--- src/rtl/pedal_pkg.sv ---
// Shared constants for the pedal input stage: bit map of the two pedal
// channels, the released (idle) level, and default timing parameters.
package pedal_pkg;

  typedef logic [1:0] pedal_pair_t;

  localparam int   PEDAL_ACCEL    = 0;
  localparam int   PEDAL_BRAKE    = 1;
  localparam logic PEDAL_RELEASED = 1'b1;

  // 10 ms debounce and 50 ms pressure tick at 50 MHz
  localparam int DEF_DB_CYCLES   = 500000;
  localparam int DEF_RAMP_CYCLES = 2500000;
  localparam int DEF_PRESS_W     = 3;

endpackage

--- src/rtl/pedal_conditioner_if.sv ---
// Pedal conditioner bundle: raw keys in, conditioned pedal levels, pulses
// and pressure out. master = the conditioner, slave = its consumer.
interface pedal_conditioner_if
  import pedal_pkg::*;
#(
  parameter int PRESS_W = DEF_PRESS_W
);

  pedal_pair_t        keys_n;
  pedal_pair_t        pedals;
  logic               accel_press;
  logic               brake_press;
  logic [PRESS_W-1:0] accel_level;
  logic [PRESS_W-1:0] brake_level;
  logic               conflict;

  modport master (
    input  keys_n,
    output pedals, accel_press, brake_press, accel_level, brake_level, conflict
  );

  modport slave (
    output keys_n,
    input  pedals, accel_press, brake_press, accel_level, brake_level, conflict
  );

endinterface

--- src/rtl/key_debounce.sv ---
// One pushbutton channel: 2-flop synchronizer, hold-time debounce and a
// registered one-cycle pulse when the debounced key goes pressed (1->0).
// stable_next exposes the value the stable flop takes on the coming edge so
// the parent can register derived outputs on the same edge.
module key_debounce
  import pedal_pkg::*;
#(
  parameter int DB_CYCLES = DEF_DB_CYCLES
) (
  input  logic clk,
  input  logic reset,
  input  logic key_n,
  output logic stable_next,
  output logic press
);

  localparam int CNT_W = $clog2(DB_CYCLES);
  localparam logic [CNT_W-1:0] CNT_LAST = CNT_W'(DB_CYCLES - 1);

  logic             sync1_q, sync1_d;
  logic             sync2_q, sync2_d;
  logic             stable_q, stable_d;
  logic [CNT_W-1:0] cnt_q, cnt_d;
  logic             press_q, press_d;

  // Accept the synced value only after it has differed for DB_CYCLES clocks
  always_comb begin
    sync1_d  = key_n;
    sync2_d  = sync1_q;
    stable_d = stable_q;
    cnt_d    = cnt_q;
    if (sync2_q == stable_q) begin
      cnt_d = '0;
    end else if (cnt_q == CNT_LAST) begin
      stable_d = sync2_q;
      cnt_d    = '0;
    end else begin
      cnt_d = cnt_q + 1'b1;
    end
    press_d = stable_q & ~stable_d;
  end

  // State registers with synchronous reset to the released state
  always_ff @(posedge clk) begin
    if (reset) begin
      sync1_q  <= PEDAL_RELEASED;
      sync2_q  <= PEDAL_RELEASED;
      stable_q <= PEDAL_RELEASED;
      cnt_q    <= '0;
      press_q  <= 1'b0;
    end else begin
      sync1_q  <= sync1_d;
      sync2_q  <= sync2_d;
      stable_q <= stable_d;
      cnt_q    <= cnt_d;
      press_q  <= press_d;
    end
  end

  assign stable_next = stable_d;
  assign press       = press_q;

endmodule

--- src/rtl/pedal_conditioner.sv ---
// Pedal conditioner: debounces the accelerator/brake KEYs, drives clean
// active-low pedals for determineRPM, press pulses, saturating pressure
// levels ramped by a shared prescaler tick, and a both-pressed flag.
// Build option BRAKE_PRIORITY_EN: brake overrides the accelerator while
// both are pressed.
module pedal_conditioner
  import pedal_pkg::*;
#(
  parameter int DB_CYCLES   = DEF_DB_CYCLES,
  parameter int RAMP_CYCLES = DEF_RAMP_CYCLES,
  parameter int PRESS_W     = DEF_PRESS_W
) (
  input logic                 clk,
  input logic                 reset,
  pedal_conditioner_if.master pif
);

  localparam int PS_W = $clog2(RAMP_CYCLES);
  localparam logic [PS_W-1:0]    PS_LAST = PS_W'(RAMP_CYCLES - 1);
  localparam logic [PRESS_W-1:0] LVL_MAX = '1;

  pedal_pair_t        stable_next;
  pedal_pair_t        press_raw;
  logic [PS_W-1:0]    presc_q, presc_d;
  logic               tick;
  pedal_pair_t        pedals_q, pedals_d;
  logic               conflict_q, conflict_d;
  logic [PRESS_W-1:0] level_q [2];
  logic [PRESS_W-1:0] level_d [2];
  logic               accel_block;
  logic               accel_press_ok;

  key_debounce #(.DB_CYCLES(DB_CYCLES)) u_db_accel (
    .clk         (clk),
    .reset       (reset),
    .key_n       (pif.keys_n[PEDAL_ACCEL]),
    .stable_next (stable_next[PEDAL_ACCEL]),
    .press       (press_raw[PEDAL_ACCEL])
  );

  key_debounce #(.DB_CYCLES(DB_CYCLES)) u_db_brake (
    .clk         (clk),
    .reset       (reset),
    .key_n       (pif.keys_n[PEDAL_BRAKE]),
    .stable_next (stable_next[PEDAL_BRAKE]),
    .press       (press_raw[PEDAL_BRAKE])
  );

`ifdef BRAKE_PRIORITY_EN
  // A pressed brake masks the accelerator; accel presses accepted during a
  // conflict are swallowed so re-engagement after brake release is silent.
  assign accel_block    = ~stable_next[PEDAL_BRAKE];
  assign accel_press_ok = ~conflict_q;
`else
  assign accel_block    = 1'b0;
  assign accel_press_ok = 1'b1;
`endif

  assign tick = (presc_q == PS_LAST);

  // Prescaler wrap, resolved pedal levels and conflict, aligned with stable
  always_comb begin
    presc_d               = tick ? '0 : presc_q + 1'b1;
    conflict_d            = (stable_next == 2'b00);
    pedals_d[PEDAL_BRAKE] = stable_next[PEDAL_BRAKE];
    pedals_d[PEDAL_ACCEL] = stable_next[PEDAL_ACCEL] | accel_block;
  end

  // Pressure levels: one saturating step per tick, up while pressed, else down
  always_comb begin
    for (int ch = 0; ch < 2; ch++) begin
      level_d[ch] = level_q[ch];
      if (tick) begin
        if (pedals_q[ch] != PEDAL_RELEASED) begin
          if (level_q[ch] != LVL_MAX) level_d[ch] = level_q[ch] + 1'b1;
        end else if (level_q[ch] != '0) begin
          level_d[ch] = level_q[ch] - 1'b1;
        end
      end
    end
  end

  // Output and timer registers with synchronous reset
  always_ff @(posedge clk) begin
    if (reset) begin
      presc_q    <= '0;
      pedals_q   <= {2{PEDAL_RELEASED}};
      conflict_q <= 1'b0;
      level_q[0] <= '0;
      level_q[1] <= '0;
    end else begin
      presc_q    <= presc_d;
      pedals_q   <= pedals_d;
      conflict_q <= conflict_d;
      level_q[0] <= level_d[0];
      level_q[1] <= level_d[1];
    end
  end

  assign pif.pedals      = pedals_q;
  assign pif.conflict    = conflict_q;
  assign pif.accel_press = press_raw[PEDAL_ACCEL] & accel_press_ok;
  assign pif.brake_press = press_raw[PEDAL_BRAKE];
  assign pif.accel_level = level_q[PEDAL_ACCEL];
  assign pif.brake_level = level_q[PEDAL_BRAKE];

endmodule

--- src/flat_wrapper.sv ---
// flat-port wrapper written by rule: the top's interface ports become plain ports
module pedal_conditioner_flat import pedal_pkg::*;
#(
  parameter int DB_CYCLES   = DEF_DB_CYCLES,
  parameter int RAMP_CYCLES = DEF_RAMP_CYCLES,
  parameter int PRESS_W     = DEF_PRESS_W
)
  (clk, reset, pif_keys_n, pif_pedals, pif_accel_press, pif_brake_press, pif_accel_level, pif_brake_level, pif_conflict);
  pedal_conditioner_if #(.PRESS_W(PRESS_W)) pif_i ();
  input logic clk;
  input logic reset;
  input wire logic [$bits(pif_i.keys_n)-1:0] pif_keys_n;
  output wire logic [$bits(pif_i.pedals)-1:0] pif_pedals;
  output wire logic [$bits(pif_i.accel_press)-1:0] pif_accel_press;
  output wire logic [$bits(pif_i.brake_press)-1:0] pif_brake_press;
  output wire logic [$bits(pif_i.accel_level)-1:0] pif_accel_level;
  output wire logic [$bits(pif_i.brake_level)-1:0] pif_brake_level;
  output wire logic [$bits(pif_i.conflict)-1:0] pif_conflict;
  assign pif_i.keys_n = pif_keys_n;
  assign pif_pedals = pif_i.pedals;
  assign pif_accel_press = pif_i.accel_press;
  assign pif_brake_press = pif_i.brake_press;
  assign pif_accel_level = pif_i.accel_level;
  assign pif_brake_level = pif_i.brake_level;
  assign pif_conflict = pif_i.conflict;
  pedal_conditioner #(.DB_CYCLES(DB_CYCLES), .RAMP_CYCLES(RAMP_CYCLES), .PRESS_W(PRESS_W)) u_core (.clk(clk), .reset(reset), .pif(pif_i));
endmodule
--- config.mk ---
export PLATFORM = asap7
export DESIGN_NAME = pedal_conditioner_flat
export DESIGN_NICKNAME = d
export VERILOG_FILES = /design/src/rtl/pedal_pkg.sv /design/src/rtl/pedal_conditioner_if.sv /design/src/rtl/key_debounce.sv /design/src/rtl/pedal_conditioner.sv /design/src/flat_wrapper.sv
export SDC_FILE = /design/constraint.sdc
export NUM_CORES = 1
export LEC_CHECK = 0
export ABC_AREA = 0
export BUFFER_PORTS_ARGS = -buffer_cell BUFx2_ASAP7_75t_R
export CORE_UTILIZATION = 30
export CORNER = BC
export CTS_BUF_LIST = BUFx8_ASAP7_75t_R BUFx16f_ASAP7_75t_R
export DETAILED_ROUTE_END_ITERATION = 8
export GPL_TIMING_DRIVEN = 1
export PLACE_DENSITY_LB_ADDON = 0.2
export RECOVER_POWER = 100
export SLEW_MARGIN = 5
export SYNTH_ARGS = -nofsm -noshare
export SYNTH_HDL_FRONTEND = slang
export SYNTH_HIERARCHICAL = 1
export SYNTH_MINIMUM_KEEP_SIZE = 0
export SYNTH_SLANG_ARGS = --single-unit
--- constraint.sdc ---
# times in ps, capacitances in fF
create_clock -name clk -period 670 [get_ports clk]
set_input_delay 33.5 -clock clk [delete_from_list [all_inputs] [get_ports clk]]
set_output_delay 33.5 -clock clk [all_outputs]
set_load 5 [all_outputs]
Yosys cells after proc, flatten, opt, wreduce, memory -nomap -nowiden
Memory sizes are Yosys's and may differ from the RTL's.
Index checks and enable logic that the tools add are counted.
{ "word_totals": {"wordCells": 57, "ramBits": 6, "n_memories": 1, "regBits": 71, "output_inout_bits": 11} }
{ "classes": {"n_eq_ne": 7, "n_bitwise": 6, "reduce_logical": 6, "add_sub_neg": 7, "mux": 17} }
{ "memory_table": {"columns": ["memory", "depth", "width", "read_ports", "rd_clocked_by_memory_dff", "write_ports", "line_no", "source"], "rows": [
  ["u_core.level_q", 2, 3, 2, 0, 2, "pedal_conditioner.sv:28", "logic [PRESS_W-1:0] level_q [2];"]
]} }
{ "ops": {"columns": ["op", "n"], "rows": [
  ["adder 19 x 1 -> 19 bit (second input constant)", 2],
  ["equality test 19 bit (second input constant)", 2],
  ["two-way mux 3 bit", 10],
  ["adder 22 x 1 -> 22 bit (second input constant)", 1],
  ["equality test 22 bit (second input constant)", 1],
  ["two-way mux 1 bit", 7],
  ["adder 3 x 1 -> 3 bit (second input constant)", 2],
  ["inequality test 3 bit (second input constant)", 2],
  ["nonzero test 3 bit", 2],
  ["OR reduction 3 bit", 2],
  ["subtractor 3 x 1 -> 3 bit (second input constant)", 2],
  ["AND 1 bit", 2],
  ["equality test 1 bit", 2],
  ["logical NOT 2 bit", 1],
  ["NOT 1 bit", 2],
  ["OR 1 bit", 2],
  ["OR reduction 2 bit", 1]
]} }

Logic depth before layout (Yosys ltp)
Gate-level depths: netlist of the first run.
An unclocked memory read counts as a cell.
{ "depth": {"depth_word": 6, "mapped_depth": 8} }

Modules after synthesis
The synthesis of the first run kept the hierarchy.
{ "modules_own_cells": {"columns": ["mod", "area_each_um2", "n_inst", "seq_area_each_um2", "cells_each"], "rows": [
  ["key_debounce", 14.857, 2, 6.707, 107],
  ["pedal_conditioner", 21.695, 1, 9.040, 160]
]} }

Worst setup path after synthesis of the first run
No wires, ideal clock.
{ "synth_path": {"kind": "flip-flop to flip-flop", "from": "register u_core.presc_q[0]", "to": "register u_core.presc_q[20]", "required_ps": 655.0, "setup_ps": 15.0, "stages_incl_launch_ff": 8, "slack_ps": 450.4, "arrival_ps": 204.6, "path_cell_list": "DFFHQNx1 -> OR5x1 -> BUFx3 -> OR4x1 -> BUFx6f -> OR4x1 -> XOR2x2 -> AND2x2"} }
{ "synth_via": {"elab_chain_len": 2, "word_cells_on_any_way": 3, "classes_between": "1 x add/sub; 1 x eq/ne; 1 x reduce/logical"} }
{ "synth_rtl": {"columns": ["item", "line_no", "source"], "rows": [
  ["start, declared", "pedal_conditioner.sv:24", "logic [PS_W-1:0] presc_q, presc_d;"],
  ["start signal, assigned", "pedal_conditioner.sv:92", "presc_q <= presc_d;"],
  ["branches (longest 2 deep; another with adder 22 x 1 -> 22 bit)", null, null]
]} }
Parallel ways; which one is timed is not known.
A chain may end at the register's enable or synchronous reset.

Worst setup path after layout of the first run
{ "layout_path": {"from": "register u_core.presc_q[0]", "to": "register u_core.presc_q[18]"} }
The elaborated chain is that of the path after synthesis.

==> results.md, run 1 <==
- Adder-Cell Fraction of Synth Area: 0
- Final setup TNS: 0 ps
- Clock slew at reported path FFs: 12 ps
- Maximum number of pins on one net before global-route repair: 21
- Slew margin rel.: 0.6535
- GR Util All Layers: 0.04354
- Simple-Gate Fraction of Synth Area: 0.4112
- Max-cap violations: 0
- Finish-stage setup viols: 0
- Worst path arrival time: 308 ps
- Final Power: 334.2 uW
- TritonCTS buffer count: 9
- HPWL Detailed: 524.7 um
- Max-slew violations: 0
- Outcome: finished clean
- Post-layout min period: 270.1 ps
- GPL Wtd Cong: 0.5226
- Rows: 48
- First-pass GRT wire length: 1293 um
- CP required: 708 ps
- Initial Util: 0.3048
- Syn_nets: 378
- Vias: 3,036
- Worst-Margin Slew: 110.9 ps
- CP Class: flip-flop to flip-flop
- GRT overflow: 0
- CTS root buffer: BUFx8
- XOR/XNOR Fraction of Synth Area: 0.06012
- Setup crit start kind: flip-flop
- #FFs+latches synth: 77
- HP Class: input pin to flip-flop
- First DRT Iteration DRCs: 114
- Hold buffer count at cts: 0
- Max frequency: 3.702 GHz
- Final hold violations: 0
- Sequential fraction of the synthesis area: 0.4368
- CTS Sinks: 77
- Num ports: 15
- Crit-path max cell delay: 64 ps
- Pwr dens: 5960 mW/mm^2
- Area delta synth->final: 9.076%
- Area of the mapped netlist: 51.41 um^2
- Vias per std cell: 6.247
- Share of cells above drive strength 1: 0.2692
- CTS tree: done
- WHS: 5.881 ps
- Max FO, Critical Path: 20
- Total core area: 168.7 um^2
- Vias in the first global route: 2,899
- Postcts setup bufs: 0
- Input/output buffers: 14
- Ys Warns: 35
- Largest family of logic cells by synthesized area: simple AND/OR/NAND/NOR gates
- CP Cell Sequence: OR5x1 > INVx1 > AND4x1 > NOR2x1 > AND2x2
- Post-synth top area share: 0.4368
- RSZ-0062 raised after global routing: false
- Slowest CP cell: NOR2x1
- Leakage power: 35.22 nW
- Compound-gate portion of the synthesized area: 0.04112
- Max VDD drop: 1.493 mV
- Drt first pass iters: 2
- Die Area: 227.7 um^2
- ANT cells: 0
- Placed instance count: 471
- Routed Antenna Nets: 0
- DRC violation count after routing: 0
- CTS Buffer Depth: 2
- Crit path buf inv count: 1
- Post-Synthesis Cells: 374
- Yosys top cell by area: DFFHQNx1
- Synth top area cells: DFFHQNx1 44%, AND3x1 7.7%, NAND2x1 7.0%
- # nets final: 390
- CTS H-tree depth: 3
- Final worst-path cycle share: 0.4032
- Family with the most delay on the worst path: simple AND/OR/NAND/NOR gates
- Yosys cell types: 33
- Skew final: 2.041 ps
- Fin cells: 486
- # resized after CTS: 0
- Routed WL per cell: 1.551 um
- Chip width: 15.09 um
- WL final: 754 um
- Crit end category: flip-flop
- Height of the die: 15.09 um
- Syn_area_per_cell: 0.1375 um^2
- Clock network latency to the later pin of the worst-skew pair: 41 ps
==> power by group <==
part | switching (mW) | leakage, nW | total [mW] | internal, mW
Combinational | 0.00338 | 20.7 | 0.00585 | 0.00245
Sequential | 0.00128 | 12.4 | 0.176 | 0.175
Clock | 0.0634 | 2.11 | 0.152 | 0.0890
==> final timing paths <==
kind	from	endpoint	slack, ps	cells after the start
worst max-delay path	u_core/presc_q[0]	u_core/presc_q[18]	400	5
worst min-delay path	pif_keys_n[1]	u_core/u_db_brake/sync1_q	6	2
worst max register to register	u_core/presc_q[0]	u_core/presc_q[18]	400	5
worst min register to register	u_core/u_db_brake/sync1_q	u_core/u_db_brake/sync2_q	30	1
==> cells in the final DEF, fill, tap and decap left out, types with 6 or more instances in the layout <==
| cell type | count |
|---|---|
| AND2x2 | 18 |
| AND3x1 | 45 |
| AND4x1 | 19 |
| AND5x1 | 9 |
| BUFx2 | 14 |
| BUFx8 | 11 |
| DFFHQNx1 | 77 |
| INVx1 | 30 |
| NAND2x1 | 41 |
| NOR2x1 | 10 |
| OAI21x1 | 8 |
| OR2x2 | 21 |
| OR2x4 | 7 |
| OR3x1 | 17 |
| OR5x1 | 10 |
| XNOR2x2 | 6 |
| XOR2x2 | 10 |
==> synthesized netlist by cell type <==
master,instances
AND5x1,9
NOR3x2,2
AND4x1,17
BUFx4f,2
XNOR2x2,6
OR3x2,2
OR2x4,7
AND4x2,2
NOR2x1,10
NAND2x1,41
OR4x1,4
NAND3x1,2
AOI211x1,2
AO22x1,1
XOR2x2,10
BUFx6f,3
BUFx3,3
AND3x1,45
AND2x2,18
BUFx2,5
AND2x4,3
OAI21x1,8
OA211x2,3
OR3x1,17
OR3x4,2
DFFHQNx1,77
OR4x2,4
AO21x1,4
XNOR2x1,3
INVx1,30
NOR3x1,1
OR2x2,21
OR5x1,10
==> stage by stage <==
step	cell area [um^2]	util	setup WS, ps
finish	56.07	0.3325	399.9
CTS	56.37	0.3342	401.4
global route	56.07	0.3325	391.2
detailed placement	53.93	0.3198	398.5
floorplan	51.41	-	450.4
global placement	53.93	0.3198	401.1
==> area by class of cell <==
type / count / area [um^2]
fillers: 770 / 112.6
clock inverters: 3 / 0.1895
clock buffers: 12 / 2.245
repair buffers: 14 / 1.021
inverters: 30 / 1.312
well taps: 96 / 2.799
multi-input cells: 254 / 26.05
flip-flops and latches: 77 / 22.45
==> flip-flops by register name, summed over array words and instances, names as in the netlist, 2 cells and up <==
name,cells
u_core/level_q,6
u_core/pif.pedals,2
u_core/presc_q,22
u_core/u_db_accel/cnt_q,19
u_core/u_db_brake/cnt_q,19
==> metal layers <==
| metal | GRT usage | wire length (um) |
|---|---|---|
| M7 | 0 | 0 |
| M6 | 0 | 0 |
| M5 | 0.01196 | 13 |
| M4 | 0.02366 | 50 |
| M3 | 0.07446 | 330 |
| M2 | 0.1047 | 359 |
==> kinds of logic (layout without fill, tap and decap cells) <==
group           count (synthesis)  after routing
compound gates                 18             18
xor+xnor                       19             19
buf+inv                        43             59
simple gates                  217            217
flops                          77             77
Note: power is estimated with default switching activity, not from simulation.
==> run 2: changes to the inputs <==
==> constraint.sdc (replaced) <==
# times in ps, capacitances in fF
create_clock -name clk -period 275 [get_ports clk]
set_input_delay 13.75 -clock clk [delete_from_list [all_inputs] [get_ports clk]]
set_output_delay 13.75 -clock clk [all_outputs]
set_load 5 [all_outputs]
==> run 2 against run 1 <==
Sequential share of layout area fell by 0.29 points; die area did not move; global-route usage fell by 0.054 points; register-to-register slack got worse by 380 ps; fmax rose by 6.3%; flip-flop and latch count did not move; clock power rose by 150%; count of clock-buffer cells in the layout rose by 1.
==> results.md, run 2 (synthesis results as in run 1) <==
- Outcome: finished clean
- Switch share: 0.2046
- Worst path arrival time: 292 ps
- M2 wire length: 358 um
- Max frequency: 3.936 GHz
- Worst-Margin Slew: 112.5 ps
- CP Class: flip-flop to flip-flop
- GRT overflow: 0
- Final setup TNS: 0 ps
- Maximum number of pins on one net before global-route repair: 21
- Crit path launch: u_core/presc_q[0]
- CP Cell Sequence: OR5x1 > INVx1 > AND4x1 > BUFx2 > NOR2x1 > AND2x2
- Clock power frac: 0.456
- Reg with most FFs: u_core/presc_q
- CTS Buffer Depth: 2
- CP required: 313 ps
- Routed WL per cell: 1.530 um
- P_int: 649.6 uW
- Largest regs: u_core/presc_q (22), u_core/u_db_accel/cnt_q (19), u_core/u_db_brake/cnt_q (19)
- CTS Sinks: 77
- RSZ-0062 raised after global routing: false
- Most frequent cells in the layout: 77 x DFFHQNx1, 45 x AND3x1, 41 x NAND2x1
- Slew margin rel.: 0.6486
- Crit end category: flip-flop
- Finish-stage setup viols: 0
- Max FFs per register: 22
- Final Power: 816.7 uW
- # resized after CTS: 0
- Setup crit start kind: flip-flop
- Vias: 3,033
- Initial Util: 0.3048
- Total core area: 168.7 um^2
- Clock slew at reported path FFs: 14 ps
- HPWL Detailed: 523.5 um
- Vias in the first global route: 2,906
- CTS root buffer: BUFx8
- ANT cells: 0
- Num ports: 15
- GR Util All Layers: 0.04300
- Leakage power: 35.46 nW
- Clock network latency to the later pin of the worst-skew pair: 42 ps
- Combinational fraction of design power: 0.019
- WL final: 753 um
- Post-layout min period: 254.0 ps
- Max FO, Critical Path: 20
- Share of cells above drive strength 1: 0.2803
- Final worst-path cycle share: 0.9238
- DP Worst Slack: 28.54 ps
- Sequential share of power: 0.525
- Drt first pass iters: 3
- Rows: 48
- Height of the die: 15.09 um
- Pwr dens: 14,460 mW/mm^2
- Switch Pwr: 167.1 uW
- Max-cap violations: 0
- CTS tree: done
- Routed Antenna Nets: 0
- Slowest CP cell: NOR2x1
- Placed instance count: 472
- Fin cells: 492
- First-pass GRT wire length: 1279 um
- M4 routed WL: 36 um
- Family with the most delay on the worst path: simple AND/OR/NAND/NOR gates
- Final setup margin: 20.97 ps
- GPL Wtd Cong: 0.5260
- M3 WL: 342 um
- Hold path start: reset
- Max-slew violations: 0
- TritonCTS buffer count: 9
- Crit path buf inv count: 2
- Chip width: 15.09 um
- Vias per std cell: 6.165
- Final hold violations: 0
- First DRT Iteration DRCs: 67
- CTS H-tree depth: 3
- DRC violation count after routing: 0
- # nets final: 395
- Die Area: 227.7 um^2
- Input/output buffers: 14
- FF-to-FF Start: u_core/presc_q[0]
- Skew final: 2.895 ps
- HP Class: input pin to flip-flop
- Crit-path max cell delay: 52 ps
- Commonest non-fill, non-tap cell in the layout: DFFHQNx1
- Area delta synth->final: 9.870%
- Max VDD drop: 3.631 mV
run 2: power groups by stage:
stage	registers [mW]	clock network (mW)	logic [mW]
2_1_floorplan	0.442	0	0.0130
3_3_place_gp	0.442	0	0.0152
3_5_place_dp	0.442	0	0.0152
4_1_cts	0.429	0.380	0.0164
5_1_grt	0.428	0.392	0.0164
6_report	0.429	0.373	0.0154
run 2: worst paths after layout:
kind                                 to  slack (ps)  cells after the start
min          u_core/u_db_brake/stable_q           7                      2
max reg2reg          u_core/presc_q[18]          21                      6
min reg2reg   u_core/u_db_brake/sync2_q          31                      1
max                  u_core/presc_q[18]          21                      6
run 2: through the flow:
| step | utilization | hold WS, ps | instance area, um^2 |
|---|---|---|---|
| after floorplan | - | 14.70 | 51.41 |
| after detailed placement | 0.3203 | 30.23 | 54.02 |
| after global placement | 0.3203 | 30.04 | 54.02 |
| after CTS | 0.3367 | 8.834 | 56.79 |
| after global routing | 0.3349 | 8.005 | 56.48 |
| final | 0.3349 | 7.300 | 56.48 |
run 2: cell type report:
class,count,area [um^2]
fillers,779,112.2
multi-input cells,254,26.05
flip-flops and latches,77,22.45
well taps,96,2.799
clock buffers,13,2.274
repair buffers,19,1.385
inverters,30,1.312
clock inverters,3,0.2041
run 2: routing by layer:
| metal | GRT usage | part of all wire |
|---|---|---|
| M7 | 0 | 0 |
| M6 | 0 | 0 |
| M5 | 0.01449 | 0.020 |
| M4 | 0.01914 | 0.048 |
| M3 | 0.07699 | 0.45 |
| M2 | 0.1007 | 0.48 |
run 2: what timing repair did:
item,4_1_cts,5_1_grt
hold buffers,4,0
endpoints found under the hold margin,2,0
setup buffers,0,0
==> run 3: changes to the inputs <==
--- a/config.mk
+++ b/config.mk
@@ -12,7 +12,6 @@
 export CTS_BUF_LIST = BUFx8_ASAP7_75t_R BUFx16f_ASAP7_75t_R
 export DETAILED_ROUTE_END_ITERATION = 8
 export GPL_TIMING_DRIVEN = 1
-export PLACE_DENSITY_LB_ADDON = 0.2
 export RECOVER_POWER = 100
 export SLEW_MARGIN = 5
 export SYNTH_ARGS = -nofsm -noshare
==> run 3 against run 2 <==
Critical path depth shrank 1; critical path type unchanged; utilization shrank 0.14 points; via count grew 3.7%; sequential power is essentially flat; register-to-register slack gained 8 ps; final area shrank 0.41%; clock power shrank 7.8%; fmax grew 3.4%; non-clock buffer count is the same; clock skew shrank 0.24 ps; cell count shrank 0.20%; sequential share of layout area grew 0.16 points; critical endpoint is now u_core/presc_q[13].
==> results.md, run 3 (synthesis results as in run 1) <==
- Outcome: finished clean
- CTS H-tree depth: 3
- First DRT Iteration DRCs: 123
- # nets final: 395
- Final setup margin: 29.30 ps
- FF-to-FF Start: u_core/presc_q[0]
- Finish-stage setup viols: 0
- Slew margin rel.: 0.6643
- Reg with most FFs: u_core/presc_q
- FF/Latch Area: 22.45 um^2
- WL final: 750 um
- Slowest CP cell: NOR2x1
- GPL Wtd Cong: 0.5357
- Vias in the first global route: 3,000
- Max FO, Critical Path: 20
- CTS root buffer: BUFx8
- CTS tree: done
- HP Class: input pin to flip-flop
- Drt first pass iters: 3
- Height of the die: 15.09 um
- Util after Layout: 0.3335
- M2 wire length: 330 um
- Vias: 3,145
- Crit path buf inv count: 1
- Largest regs: u_core/presc_q (22), u_core/u_db_accel/cnt_q (19), u_core/u_db_brake/cnt_q (19)
- Share of cells above drive strength 1: 0.2734
- Hold path start: reset
- Multi-input gate area: 26.05 um^2
- HPWL Detailed: 525.7 um
- Die Area: 227.7 um^2
- Combinational fraction of design power: 0.020
- Clock power frac: 0.437
- Final hold violations: 0
- CP Cell Sequence: OR5x1 > INVx1 > AND4x1 > NOR2x1 > AND2x2
- Rows: 48
- Most frequent cells in the layout: 77 x DFFHQNx1, 45 x AND3x1, 41 x NAND2x1
- Worst-Margin Slew: 107.4 ps
- First-pass GRT wire length: 1297 um
- Max frequency: 4.070 GHz
- CTS Sinks: 77
- Clock network latency to the later pin of the worst-skew pair: 41 ps
- Area delta synth->final: 9.416%
- CP Depth: 5
- ANT cells: 0
- GR Util All Layers: 0.04224
- Max FFs per register: 22
- Total core area: 168.7 um^2
- CTS Buffer Depth: 2
- Clock slew at reported path FFs: 12 ps
- RSZ-0062 raised after global routing: false
- Reg2Reg Depth: 5
- DP Worst Slack: 24.81 ps
- Routed Antenna Nets: 0
- Max-slew violations: 0
- Worst R2R Setup Slack: 29 ps
- Input/output buffers: 14
- WHS: 8.248 ps
- Family with the most delay on the worst path: simple AND/OR/NAND/NOR gates
- Leakage power: 35.24 nW
- Initial Util: 0.3048
- P_int: 631.7 uW
- Worst r2r dst: u_core/presc_q[13]
- Final setup TNS: 0 ps
- Postcts setup bufs: 0
- CP required: 312 ps
- Chip width: 15.09 um
- Vias per std cell: 6.405
- Switch Pwr: 156.9 uW
- Sequential share of power: 0.544
- Crit-path max cell delay: 55 ps
- Final worst-path cycle share: 0.8935
- Max VDD drop: 3.965 mV
- Setup crit start kind: flip-flop
- Fillers: 782
- CP Class: flip-flop to flip-flop
- Maximum number of pins on one net before global-route repair: 21
- M3 WL: 365 um
- Worst path arrival time: 283 ps
- Routed WL per cell: 1.527 um
- GRT overflow: 0
- Skew final: 2.653 ps
- M4 routed WL: 42 um
- Pwr dens: 14,020 mW/mm^2
- Max-cap violations: 0
- Post-layout min period: 245.7 ps
- Commonest non-fill, non-tap cell in the layout: DFFHQNx1
- TritonCTS buffer count: 9
- Worst Hold Path EP: u_core/u_db_brake/stable_q
- Final Power: 788.7 uW
- Switch share: 0.1990
- Crit end category: flip-flop
- Worst hold stages: 2
- Num ports: 15
- DRC violation count after routing: 0
==> run 3: changes by cell type in the layout (fill, tap and decap cells not counted), sizes merged <==
cell / before / now
BUF: 32 / 31
==> run 3: per-layer routing <==
metal | GRT usage | vias to the layer above | share of wire
M1 | - | 1317 | -
M2 | 0.09835 | 1703 | 0.44
M3 | 0.08006 | 109 | 0.49
M4 | 0.01775 | 16 | 0.056
M5 | 0.009964 | 0 | 0.016
M6 | 0 | 0 | 0
M7 | 0 | - | 0
==> run 3: per-stage QoR <==
step,std cells,cell area (um^2)
after global routing,491,56.25
after detailed placement,472,54.02
after CTS,490,56.48
after global placement,472,54.02
after floorplan,374,51.41
final,491,56.25
==> run 3: layout make-up <==
| class | instances | share of cell area |
|---|---|---|
| clock inverters | 3 | 0.002592 |
| inverters | 30 | 0.02333 |
| repair buffers | 19 | 0.02462 |
| clock buffers | 12 | 0.03733 |
| well taps | 96 | 0.04977 |
| flip-flops and latches | 77 | 0.3992 |
| multi-input cells | 254 | 0.4632 |
==> run 3: how the worst max path moves through the flow <==
stage | endpoint | startpoint
CTS | u_core/presc_q[13] | u_core/presc_q[0]
detailed placement | u_core/presc_q[13] | u_core/presc_q[0]
floorplan | u_core/presc_q[20] | u_core/presc_q[0]
finish | u_core/presc_q[13] | u_core/presc_q[0]
global route | u_core/presc_q[13] | u_core/presc_q[0]
global placement | u_core/presc_q[20] | u_core/presc_q[0]
==> run 3: power groups by stage <==
stage / registers [mW] / logic, mW / clock network [mW]
2_1_floorplan: 0.442 / 0.0130 / 0
3_3_place_gp: 0.442 / 0.0150 / 0
3_5_place_dp: 0.442 / 0.0150 / 0
4_1_cts: 0.429 / 0.0160 / 0.351
5_1_grt: 0.429 / 0.0164 / 0.363
6_report: 0.429 / 0.0155 / 0.344
==> run 3: repair_timing <==
action | CTS | global route
resized for setup | 0 | 0
endpoints found under the hold margin | 2 | 1
hold buffers | 3 | 1
